==> src/rtl/mux_rr_scheduler.sv <==
// mux_rr_scheduler: round-robin time-sliced access to a shared 16:1 one-bit mux.
//   i_clk      rising-edge clock
//   i_rst      synchronous active-high reset
//   i_req      per-channel level request
//   i_i        mux data inputs, one bit per channel
//   i_en       arbitration enable; low blocks new grants and ends the current one
//   o_s        mux select (index of current or last grantee)
//   o_gnt      one-hot grant
//   o_busy     high while a grant is held
//   o_x        registered I[S] sampled during grant
//   o_x_valid  o_x was sampled in the previous cycle under grant
module mux_rr_scheduler #(
    parameter int N       = 16,
    parameter int SW      = 4,
    parameter int QUANTUM = 4
) (
    input  logic          i_clk,
    input  logic          i_rst,
    input  logic [N-1:0]  i_req,
    input  logic [N-1:0]  i_i,
    input  logic          i_en,
    output logic [SW-1:0] o_s,
    output logic [N-1:0]  o_gnt,
    output logic          o_busy,
    output logic          o_x,
    output logic          o_x_valid
);
    typedef enum logic {IDLE, GRANT} state_t;
    state_t        r_state;
    logic [SW-1:0] r_ptr;
    logic [3:0]    r_cnt;
    logic [SW-1:0] w_win;
    logic [SW-1:0] w_idx;
    logic          w_release;
    // Scan from the farthest offset down so the nearest requester at or after r_ptr wins;
    // the SW-bit add wraps modulo N because N == 2**SW.
    always_comb begin
        w_win = r_ptr;
        w_idx = r_ptr;
        for (int k = N - 1; k >= 0; k--) begin
            w_idx = r_ptr + SW'(k);
            w_win = i_req[w_idx] ? w_idx : w_win;
        end
    end
    assign w_release = !i_req[o_s] || r_cnt == 4'(QUANTUM) || !i_en;
    always_ff @(posedge i_clk) begin
        if (i_rst) begin
            r_state   <= IDLE;
            r_ptr     <= '0;
            r_cnt     <= '0;
            o_s       <= '0;
            o_gnt     <= '0;
            o_busy    <= 1'b0;
            o_x       <= 1'b0;
            o_x_valid <= 1'b0;
        end else if (r_state == IDLE) begin
            o_x_valid <= 1'b0;
            if (i_en && |i_req) begin
                o_s     <= w_win;
                o_gnt   <= N'(1) << w_win;
                o_busy  <= 1'b1;
                r_cnt   <= 4'd1;
                r_state <= GRANT;
            end
        end else begin
            o_x       <= i_i[o_s];
            o_x_valid <= 1'b1;
            if (w_release) begin
                o_gnt   <= '0;
                o_busy  <= 1'b0;
                r_ptr   <= o_s + SW'(1);
                r_cnt   <= '0;
                r_state <= IDLE;
            end else begin
                r_cnt <= r_cnt + 4'd1;
            end
        end
    end
endmodule

==> config.mk <==
export PLATFORM = asap7
export DESIGN_NAME = mux_rr_scheduler
export DESIGN_NICKNAME = d
export VERILOG_FILES = /design/src/rtl/mux_rr_scheduler.sv
export SDC_FILE = /design/constraint.sdc
export NUM_CORES = 1
export LEC_CHECK = 0
export CORE_MARGIN = 0.75
export CORE_UTILIZATION = 55
export CORNER = BC
export CTS_CLUSTER_SIZE = 24
export DETAILED_ROUTE_END_ITERATION = 16
export DONT_BUFFER_PORTS = 1
export PLACE_DENSITY = 0.75
export SLEW_MARGIN = 20
export SYNTH_ARGS = -nofsm -noshare
export SYNTH_HDL_FRONTEND = slang
export SYNTH_SLANG_ARGS = --single-unit
==> constraint.sdc <==
# times in ps, capacitances in fF
create_clock -name i_clk -period 1040 [get_ports i_clk]
set_clock_uncertainty 20 [all_clocks]
set_input_delay 52 -clock i_clk [delete_from_list [all_inputs] [get_ports i_clk]]
set_output_delay 52 -clock i_clk [all_outputs]
set_load 5 [all_outputs]
-- Yosys cells after proc, flatten, opt, wreduce, memory -nomap -nowiden
Index checks and enable logic that the tools add are counted.
- bits in latches: 0
- register bits after elaboration: 32
- output and inout bits: 23
- logic and storage cells: 121
- RAM bits: 0
- ROM bits: 0
- memories kept: 0
- muxes and demuxes: 65
- order comparisons: 17
- div/mod/pow operators: 0
- bitwise operators: 1
- shifts and indexed selects: 1
- reductions and logical operators: 10
- add/subtract/negate cells: 17
- eq/ne operators: 2
- $mul: 0
- operators with widths (operator ; count):
    $lt 4x5->1 const B ; 17
    $mux 4 ; 19
    $bmux 1 s4 ; 18
    $mux 16 ; 3
    $add 4x4->4 const B ; 8
    $mux 1 ; 25
    $add 4x3->4 const B ; 4
    $reduce_or 16->1 ; 1
    $shl 1x4->16 const A ; 1
    $add 4x1->4 const B ; 3
    $add 4x2->4 const B ; 2
    $reduce_and 2->1 ; 3
    $eq 4x3->1 const B ; 1
    $logic_not 1->1 ; 2
    $logic_or 1x1->1 ; 2
    $ne 2x1->1 const B ; 1
    $reduce_bool 2->1 ; 1
    $logic_and 1x1->1 ; 1
    $not 1->1 ; 1

-- Longest topological paths before layout
Gate-level depths: netlist of run 1.
- depth in word-level cells: 22
- depth in mapped cells: 13

-- Worst setup path before layout of run 1
Ideal clock, no wire load.
- path kind: register -> register
- start: register r_ptr[1]
- end: register o_gnt[7]
- stages on the path, launching flop included: 13
- arrival time: 310.8 ps
- slack: 695.3 ps
- clock period less this slack: 344.7 ps
- library setup time: 13.9 ps
- data required time: 1006.1 ps
- path through: DFFHQNx1 > BUFx12f > AND3x1 > XNOR2x2 > OR3x1 > AND3x1 > OA211x2 > AO32x1 > AO21x1 > OA22x2 > XNOR2x1 > OR5x1 > OAI22x1
- longest elaborated chain between the ends: 22
- elaborated cells between the ends (all ways): 66
- RTL lines (item ; line ; text):
    from (decl) ; 30 ; logic [SW-1:0] r_ptr;
    from (signal assigned) ; 71 ; r_ptr <= o_s + SW'(1);
    $add 4x4->4 ; 41 ; w_idx = r_ptr + SW'(k);
    $bmux 1 s4 ; 42 ; w_win = i_req[w_idx] ? w_idx : w_win;
    $mux 1 (implied by the code) ; 42 ;
    $mux 4 (15 in a row) ; 42 ;
    $mux 4 * ; 42 ;
    $shl 1x4->16 * ; 60 ; o_gnt <= N'(1) << w_win;
    $mux 16 * ; 58 ; if (i_en && |i_req) begin
    $mux 16 * ; 56 ; end else if (r_state == IDLE) begin
    to (signal assigned) ; 60 ;
    to (decl) ; 23 ; output logic [N-1:0] o_gnt,
Every way passes the cells marked *; elsewhere a longest branch is shown, timed or not. The select of a mux whose other input is x is not followed.
A chain may end at the register's enable or synchronous reset.

-- Final worst setup path of run 1
- start: register r_ptr[0]
- end: register o_gnt[7]
The elaborated chain is that of the path after synthesis.

==> impl_metrics.toml, run 1 <==
[placement]
routabilityCongestion = 0.6223
placedCellCount = 629
dp_hpwl_um = 1158
io_buffers = 0
place_area_um2 = 63.32
place_ws_ps = 548.5

[die]
initial_core_util_pct = 56.40
core_area_um2 = 113.2
fp.dieArea_um2 = 150.6
die_w_um = 12.27
rows = 39
die_h_um = 12.27
io_pins = 58

[critical_path]
cp-start-kind = "flop"
path_class = "flop to flop"
critPathArrivalTime_ps = 510
worstPathRequired_ps = 1051
cp-end-kind = "flop"
critical_path.max_fanout = 29

[sta]
min_period_over_period_pct = 47.99
fin_crit_ps = 499.1
setup_tns_ps = 0
maxSlewViolCount = 0
setup_ws_ps = 540.9
rsz0062_at_grt = "false"
worst_pin_slew_ps = 247.1
slew_headroom_pct = 22.78
final-setup-viol-count = 0
clock.fmax_mhz = 2004
hold_viol_final = 0

[clock_tree]
cts_buffers = 5
cts_tree = "done"
clk_path_buf_depth = 2
htree_levels = 2
cts_resized = 0
ctsRootBufferMaster = "BUFx4"
clkTransAtPathRegs_ps = 16
insertion_delay_ps = 41
post-cts-setup-buffers = 0
clock_sinks = 32
cts_hold_buf = 1

[final_layout]
nFillCells = 596
syn2layout_area_growth_pct = 0.7305
multi_input_area_um2 = 48.73
nets = 594
diodes = 0
instances_no_fill = 638
seq_area_um2 = 9.346
drive_gt1_share_pct = 32.14
fin_area_um2 = 64.28

[drt]
drc = 0
first_pass_iters = 4
wl_per_cell_um = 2.309
ant_nets = 0
num_vias = 5626
drtIter0Drc = 195
wirelength_um = 1473
detail_route.vias_per_cell = 8.818

[logic_synthesis]
synth.yosys.seq_area_share_pct = 14.62
syn-cell-area_um2 = 63.82
ys_seq_elements = 32
synthCells = 580
ys_async_sr_fraction_pct = 0
ys_warn_count = 1
synth_nets = 615
synth_cell_types = 43
avgSynthCellArea_um2 = 0.1100
synth_ff_type = "DFFHQNx1"

[pwr]
finalPower_w = 0.0003349
peakVddDrop_mv = 2.395
p_sw_share_pct = 45.31
seqPwrFrac_pct = 19.9
clock_power_share_pct = 10.8
p_per_area_nw_per_um2 = 5210
p_int_w = 0.0001831
p_comb_share_pct = 69.3
p_leak_nw = 41.01
p_sw_w = 0.0001518

[outcome]
status = "complete, no violations"

[global_routing]
grt_overflow_total = 0
grt_pass1_vias = 4749
grt_usage_pct = 11.48
grt_max_degree = 75
grt_pass1_wl_um = 2305

[hold_path]
holdCritPathClass = "input pin to flop"

[flow_run]
drv_cap = 0
[final timing paths]
path | from | end | slack (ps) | cells past startpoint
min reg2reg | o_gnt[0] | o_gnt[0] | 16 | 1
max | r_ptr[0] | o_gnt[7] | 541 | 11
max reg2reg | r_ptr[0] | o_gnt[7] | 541 | 11
min | i_rst | o_gnt[0] | 1 | 2
[worst max-delay path, cell delays in order (launching register included)]
cell      delay (ps)
DFFHQNx1         103
INVx1             85
OA211x2           64
OR3x1             25
OA211x2           32
OR2x2             21
AO221x1           22
AO21x1            17
OA22x2            23
XNOR2x1           23
OR5x1             38
OAI22x1           12
[synth_stat cells (10+ instances only)]
master	instances	area share, %
AND2x2	22	3.0
AND3x1	15	2.1
AO21x1	48	6.6
AO32x1	10	1.8
AOI21x1	14	2.6
BUFx2	17	1.9
DFFHQNx1	32	15
INVx1	68	4.7
NAND2x1	49	6.7
OA211x2	65	12
OA21x2	32	5.1
OAI21x1	20	3.7
OR3x1	64	8.8
XNOR2x2	14	3.5
[final cells by class]
class | count | area share, %
inverters | 68 | 4.627
well taps | 78 | 3.538
repair buffers | 1 | 0.1134
clock inverters | 1 | 0.1134
multi-input cells | 451 | 75.80
clock buffers | 7 | 1.270
flip-flops and latches | 32 | 14.54
[state kept, by name, indices dropped and copies added, names as in the netlist]
signal,count
o_gnt,16
o_busy,1
o_x,1
o_x_valid,1
r_state,1
r_cnt,4
r_ptr,4
o_s,4
[placed cells by master (no fill, tap or decap), types with 4 or more instances in the layout]
cell	synthesis	routed
AO21x1	48	48
OA21x2	32	32
OR2x2	9	9
NOR2x1	8	8
AND3x1	15	15
OAI22x1	4	4
OA211x2	65	65
BUFx4	0	5
OR4x1	7	7
XNOR2x2	14	14
AOI21x1	14	14
OAI21x1	20	20
OR5x1	6	6
AND4x1	9	9
OR3x1	64	64
OA22x2	5	5
AO21x2	4	4
NOR3x1	5	5
AO32x1	10	10
NAND3x1	5	5
AND2x2	22	22
INVx1	68	68
NAND2x1	49	49
DFFHQNx1	32	31
[per-stage QoR]
step,hold slack [ps],util [%]
2_1_floorplan,14.37,-
3_3_place_gp,15.52,55.96
3_5_place_dp,15.91,55.96
4_1_cts,1.333,56.81
5_1_grt,1.003,56.81
6_report,1.276,56.81
[cell families after synthesis]
group	count (synthesis)	share of synthesized area, %
AOI/OAI and AO/OA	227	41.26
and+or+nand+nor	205	30.27
buffers and inverters	97	9.024
DFF	32	14.62
xor gates and xnor gates	19	4.821
[power groups by stage]
stage | logic (W) | clock network (W) | registers (W)
detailed placement | 0.000229 | 0 | 0.0000683
floorplan | 0.000224 | 0 | 0.0000565
finish | 0.000232 | 0.0000362 | 0.0000668
global placement | 0.000227 | 0 | 0.0000682
CTS | 0.000230 | 0.0000363 | 0.0000667
global route | 0.000240 | 0.0000378 | 0.0000673
[per-layer routing]
metal | track usage (%) | up-vias | wire length (µm) | share of wire (%)
M5 | 1.763 | 0 | 36 | 2.4
M2 | 27.81 | 2943 | 533 | 36
M6 | 0 | 0 | 0 | 0
M4 | 3.113 | 42 | 202 | 14
M3 | 22.97 | 541 | 700 | 48
M7 | 0 | - | 0 | 0
M1 | - | 2100 | - | -
(Power assumes the default switching activity.)
==> inputs of run 2 (changes only) <==
- PLACE_DENSITY: 0.75 -> 0.78
- clock period: 1040 -> 430 ps (I/O delays scaled with it)
==> impl_metrics.toml, run 2 (synthesis gave the netlist of run 1 again) <==
[outcome]
status = "complete, no violations"

[drt]
m3WireLength_um = 755
drtIter0Drc = 242
first_pass_iters = 4
dr_wl_m4_um = 224
num_vias = 5703
wl_per_cell_um = 2.338
detail_route.vias_per_cell = 8.641
drt-m2-wl_um = 512
ant_nets = 0
drc = 0
wirelength_um = 1543

[clock_tree]
clkTransAtPathRegs_ps = 16
ctsRootBufferMaster = "BUFx4"
insertion_delay_ps = 41
cts_tree = "done"
htree_levels = 2
cts_buffers = 5
cts_resized = 0
clk_path_buf_depth = 2
clock_sinks = 32

[die]
initial_core_util_pct = 56.40
die_w_um = 12.27
fp.dieArea_um2 = 150.6
rows = 39
io_pins = 58
die_h_um = 12.27
core_area_um2 = 113.2

[placement]
io_buffers = 0
place_ws_ps = 45.37
place_area_um2 = 64.72
routabilityCongestion = 0.6293
dp_hpwl_um = 1203

[critical_path]
cp-end-kind = "flop"
reg2regPathDepth = 11
r2r-start = "r_ptr[0]"
path_class = "flop to flop"
critPathArrivalTime_ps = 403
worstPathRequired_ps = 441
crit_path_start = "r_ptr[0]"
timing.rr.end = "o_gnt[7]"
critical_path.max_fanout = 22
r2r_setup_slack_ps = 37
endpoint = "o_gnt[7]"
cp-start-kind = "flop"

[final_layout]
syn2layout_area_growth_pct = 4.409
nFillCells = 562
largest_reg_flops = 16
nets = 616
largest_register = "o_gnt"
fin_util_pct = 58.88
diodes = 0
layout_commonest_cell = "INVx1"
drive_gt1_share_pct = 34.71
final_cell_mix = "INVx1 (68), OA211x2 (65), OR3x1 (64)"
fin_area_um2 = 66.63

[sta]
min_period_over_period_pct = 91.34
slew_headroom_pct = 65.34
fin_crit_ps = 392.8
final-setup-viol-count = 0
worst_pin_slew_ps = 110.9
rsz0062_at_grt = "false"
hold_viol_final = 0
clock.fmax_mhz = 2546
setup_ws_ps = 37.22
setup_tns_ps = 0
maxSlewViolCount = 0

[pwr]
peakVddDrop_mv = 5.933
p_leak_nw = 43.81
finalPower_w = 0.0008509
p_per_area_nw_per_um2 = 12770

[global_routing]
grt_pass1_wl_um = 2415
grt_overflow_total = 0
grt_pass1_vias = 5075
grt_usage_pct = 12.19
grt_max_degree = 25

[hold_path]
holdCritPathClass = "input pin to flop"

[flow_run]
drv_cap = 0
==> run 2: area by class of cell <==
| type | instances | area [µm²] | share of cell area (%) |
|---|---|---|---|
| clock buffer | 7 | 1.181 | 1.772 |
| clock inverter | 1 | 0.07290 | 0.1094 |
| inverter | 68 | 2.974 | 4.464 |
| multi-input combinational | 451 | 48.73 | 73.13 |
| sequential | 32 | 9.346 | 14.03 |
| tap | 78 | 2.274 | 3.414 |
| timing repair buffer | 23 | 2.056 | 3.085 |
==> run 2: timing repair <==
| item | 4_1_cts | 5_1_grt |
|---|---|---|
| hold endpoints to repair | 26 | 0 |
| setup buffers | 0 | 0 |
| hold buffers | 9 | 0 |
==> run 2: critical path, stage by stage, from the launching register on <==
cell and delay, ps:
DFFHQNx1 43, INVx1 44, OA211x2 58, OR3x1 25
OA211x2 32, OR2x2 21, AO221x1 22, AO21x1 17
OA22x2 22, XNOR2x1 23, OR5x1 35, OAI22x1 13
==> run 2: metal layers <==
metal	GRT usage (%)	up-vias	part of all wire, %
M4	3.166	49	15
M5	2.287	0	3.2
M3	25.21	542	49
M1	-	2145	-
M2	28.28	2967	33
M7	0	-	0
M6	0	0	0
==> run 2: where the power goes <==
group | internal (W) | switching [W] | total, W
combinational | 0.000271 | 0.000322 | 0.000593
sequential | 0.000128 | 0.0000109 | 0.000139
clock | 0.0000755 | 0.0000436 | 0.000119
total | 0.000474 | 0.000376 | 0.000851
==> run 2: how the worst min path moves through the flow <==
stage | slack (ps) | from | depth (start not counted) | to
after detailed placement | -2 | i_rst | 1 | r_cnt[3]
final | 3 | i_en | 4 | r_state
after CTS | 2 | i_en | 4 | r_state
after global routing | 5 | i_en | 4 | r_state
after floorplan | 14 | o_gnt[0] | 1 | o_gnt[0]
after global placement | -2 | i_rst | 1 | r_cnt[3]
==> run 2: per-stage QoR <==
stage               instances  hold WS (ps)
finish                    660         3.198
CTS                       660         1.812
detailed placement        643        -1.932
floorplan                 580         14.37
global route              660         5.148
global placement          643        -2.113
==> inputs of run 3 (changes only) <==
- PLACE_DENSITY: 0.78 -> 0.75
- clock period: 430 -> 400 ps (I/O delays scaled with it)
==> impl_metrics.toml, run 3 (synthesis gave the netlist of run 1 again) <==
[outcome]
status = "complete, no violations"

[critical_path]
r2r_setup_slack_ps = 24
reg2regPathDepth = 12
cp-end-kind = "flop"
cp.depth = 12
cp-start-kind = "flop"
path_class = "flop to flop"
path_delay_family = "compound AO/OA/AOI/OAI gates"
crit_path_start = "r_ptr[1]"
critical_path.max_fanout = 26
r2r-start = "r_ptr[1]"
crit_slowest_cell = "DFFHQNx2"
worstPathRequired_ps = 410
slowest_delay_ps = 60
timing.rr.end = "o_gnt[7]"
critPathArrivalTime_ps = 386
crit_buf_inv = 1
crit_chain = "BUFx6f -> NAND2x1 -> OA211x2 -> OR3x1 -> AND3x1 -> OA22x2 -> AOI221x1 -> OA211x2 -> OAI21x1 -> NAND2x1 -> OR5x1 -> OAI22x1"
endpoint = "o_gnt[7]"

[drt]
drc = 0
first_pass_iters = 6
detail_route.vias_per_cell = 8.682
wirelength_um = 1551
ant_nets = 0
drtIter0Drc = 192
wl_per_cell_um = 2.346
num_vias = 5739

[final_layout]
layout_commonest_cell = "INVx1"
final_cell_mix = "INVx1 (68), OA211x2 (65), OR3x1 (64)"
largest_register = "o_gnt"
instances_no_fill = 661
nets = 618
diodes = 0
largest_reg_flops = 16
drive_gt1_share_pct = 34.82
syn2layout_area_growth_pct = 4.066
fin_area_um2 = 66.41
nFillCells = 659

[placement]
placedCellCount = 645
dp_hpwl_um = 1239
place_area_um2 = 65.01
routabilityCongestion = 0.6002
io_buffers = 0

[die]
fp.dieArea_um2 = 150.6
die_h_um = 12.27
core_area_um2 = 113.2
io_pins = 58
rows = 39
die_w_um = 12.27
initial_core_util_pct = 56.40

[clock_tree]
htree_levels = 2
cts_buffers = 5
clock_sinks = 32
clk_path_buf_depth = 2
post-cts-setup-buffers = 0
insertion_delay_ps = 41
ctsRootBufferMaster = "BUFx4"
clkTransAtPathRegs_ps = 16
cts_tree = "done"

[pwr]
p_leak_nw = 43.57
finalPower_w = 0.0008729
p_per_area_nw_per_um2 = 13140
peakVddDrop_mv = 5.434

[sta]
final-setup-viol-count = 0
maxSlewViolCount = 0
slew_headroom_pct = 71.42
setup_tns_ps = 0
clock.fmax_mhz = 2660
worst_pin_slew_ps = 91.46
rsz0062_at_grt = "false"
fin_crit_ps = 375.9
hold_viol_final = 0
min_period_over_period_pct = 93.98

[global_routing]
grt_usage_pct = 12.20
grt_overflow_total = 0
grt_max_degree = 31
grt_pass1_wl_um = 2420
grt_pass1_vias = 5074

[hold_path]
hold_start = "i_en"
holdCritPathClass = "input pin to flop"

[flow_run]
drv_cap = 0
-- run 3: changes by cell type in the layout (fill, tap and decap cells not counted), sizes merged --
cell,previous run,this run
BUF,30,32
INV,69,68
-- run 3: layer usage --
metal	routed length [µm]	vias to the layer above	part of all wire, %	GRT usage, %
M1	-	2148	-	-
M2	522	3038	34	28.17
M3	774	493	50	25.68
M4	207	60	13	2.767
M5	47	0	3.0	2.259
M6	0	0	0	0
M7	0	-	0	0
-- run 3: how the worst min path moves through the flow --
stage	to	cells after the start
global route	r_state	5
floorplan	r_cnt[0]	3
global placement	r_cnt[3]	1
finish	r_state	5
CTS	r_state	5
detailed placement	r_cnt[2]	1
-- run 3: area by class of cell --
cell class              instances  area [µm²]  share of cell area, %
flip-flops and latches         32       9.346                  14.07
repair buffers                 25       2.347                  3.535
multi-input cells             451       48.73                  73.37
well taps                      78       2.274                  3.425
inverters                      68       2.974                  4.479
clock buffers                   7      0.7436                  1.120
-- run 3: tightest hold or removal path, cell delays in order --
cell     delay (ps)
BUFx2            13
OAI21x1           5
BUFx2            13
NAND2x1          11
AND3x1           14
-- run 3: per-stage QoR --
stage / util [%] / hold WS, ps / setup WS [ps]
CTS: 58.69 / 2.896 / 28.73
global placement: 57.45 / -3.924 / 31.52
floorplan: - / 14.08 / 55.34
finish: 58.69 / 4.889 / 24.09
detailed placement: 57.45 / -3.655 / 30.45
global route: 58.69 / 4.654 / 15.60
-- run 3: what timing repair did --
item	4_1_cts	5_1_grt
hold buffers	9	0
resized for setup	0	0
hold endpoints to repair	26	0
-- run 3: where the power goes --
part	internal, W	switching (W)
registers	0.000137	0.0000121
clock network	0.0000419	0.0000415
logic	0.000293	0.000347
total	0.000473	0.000400
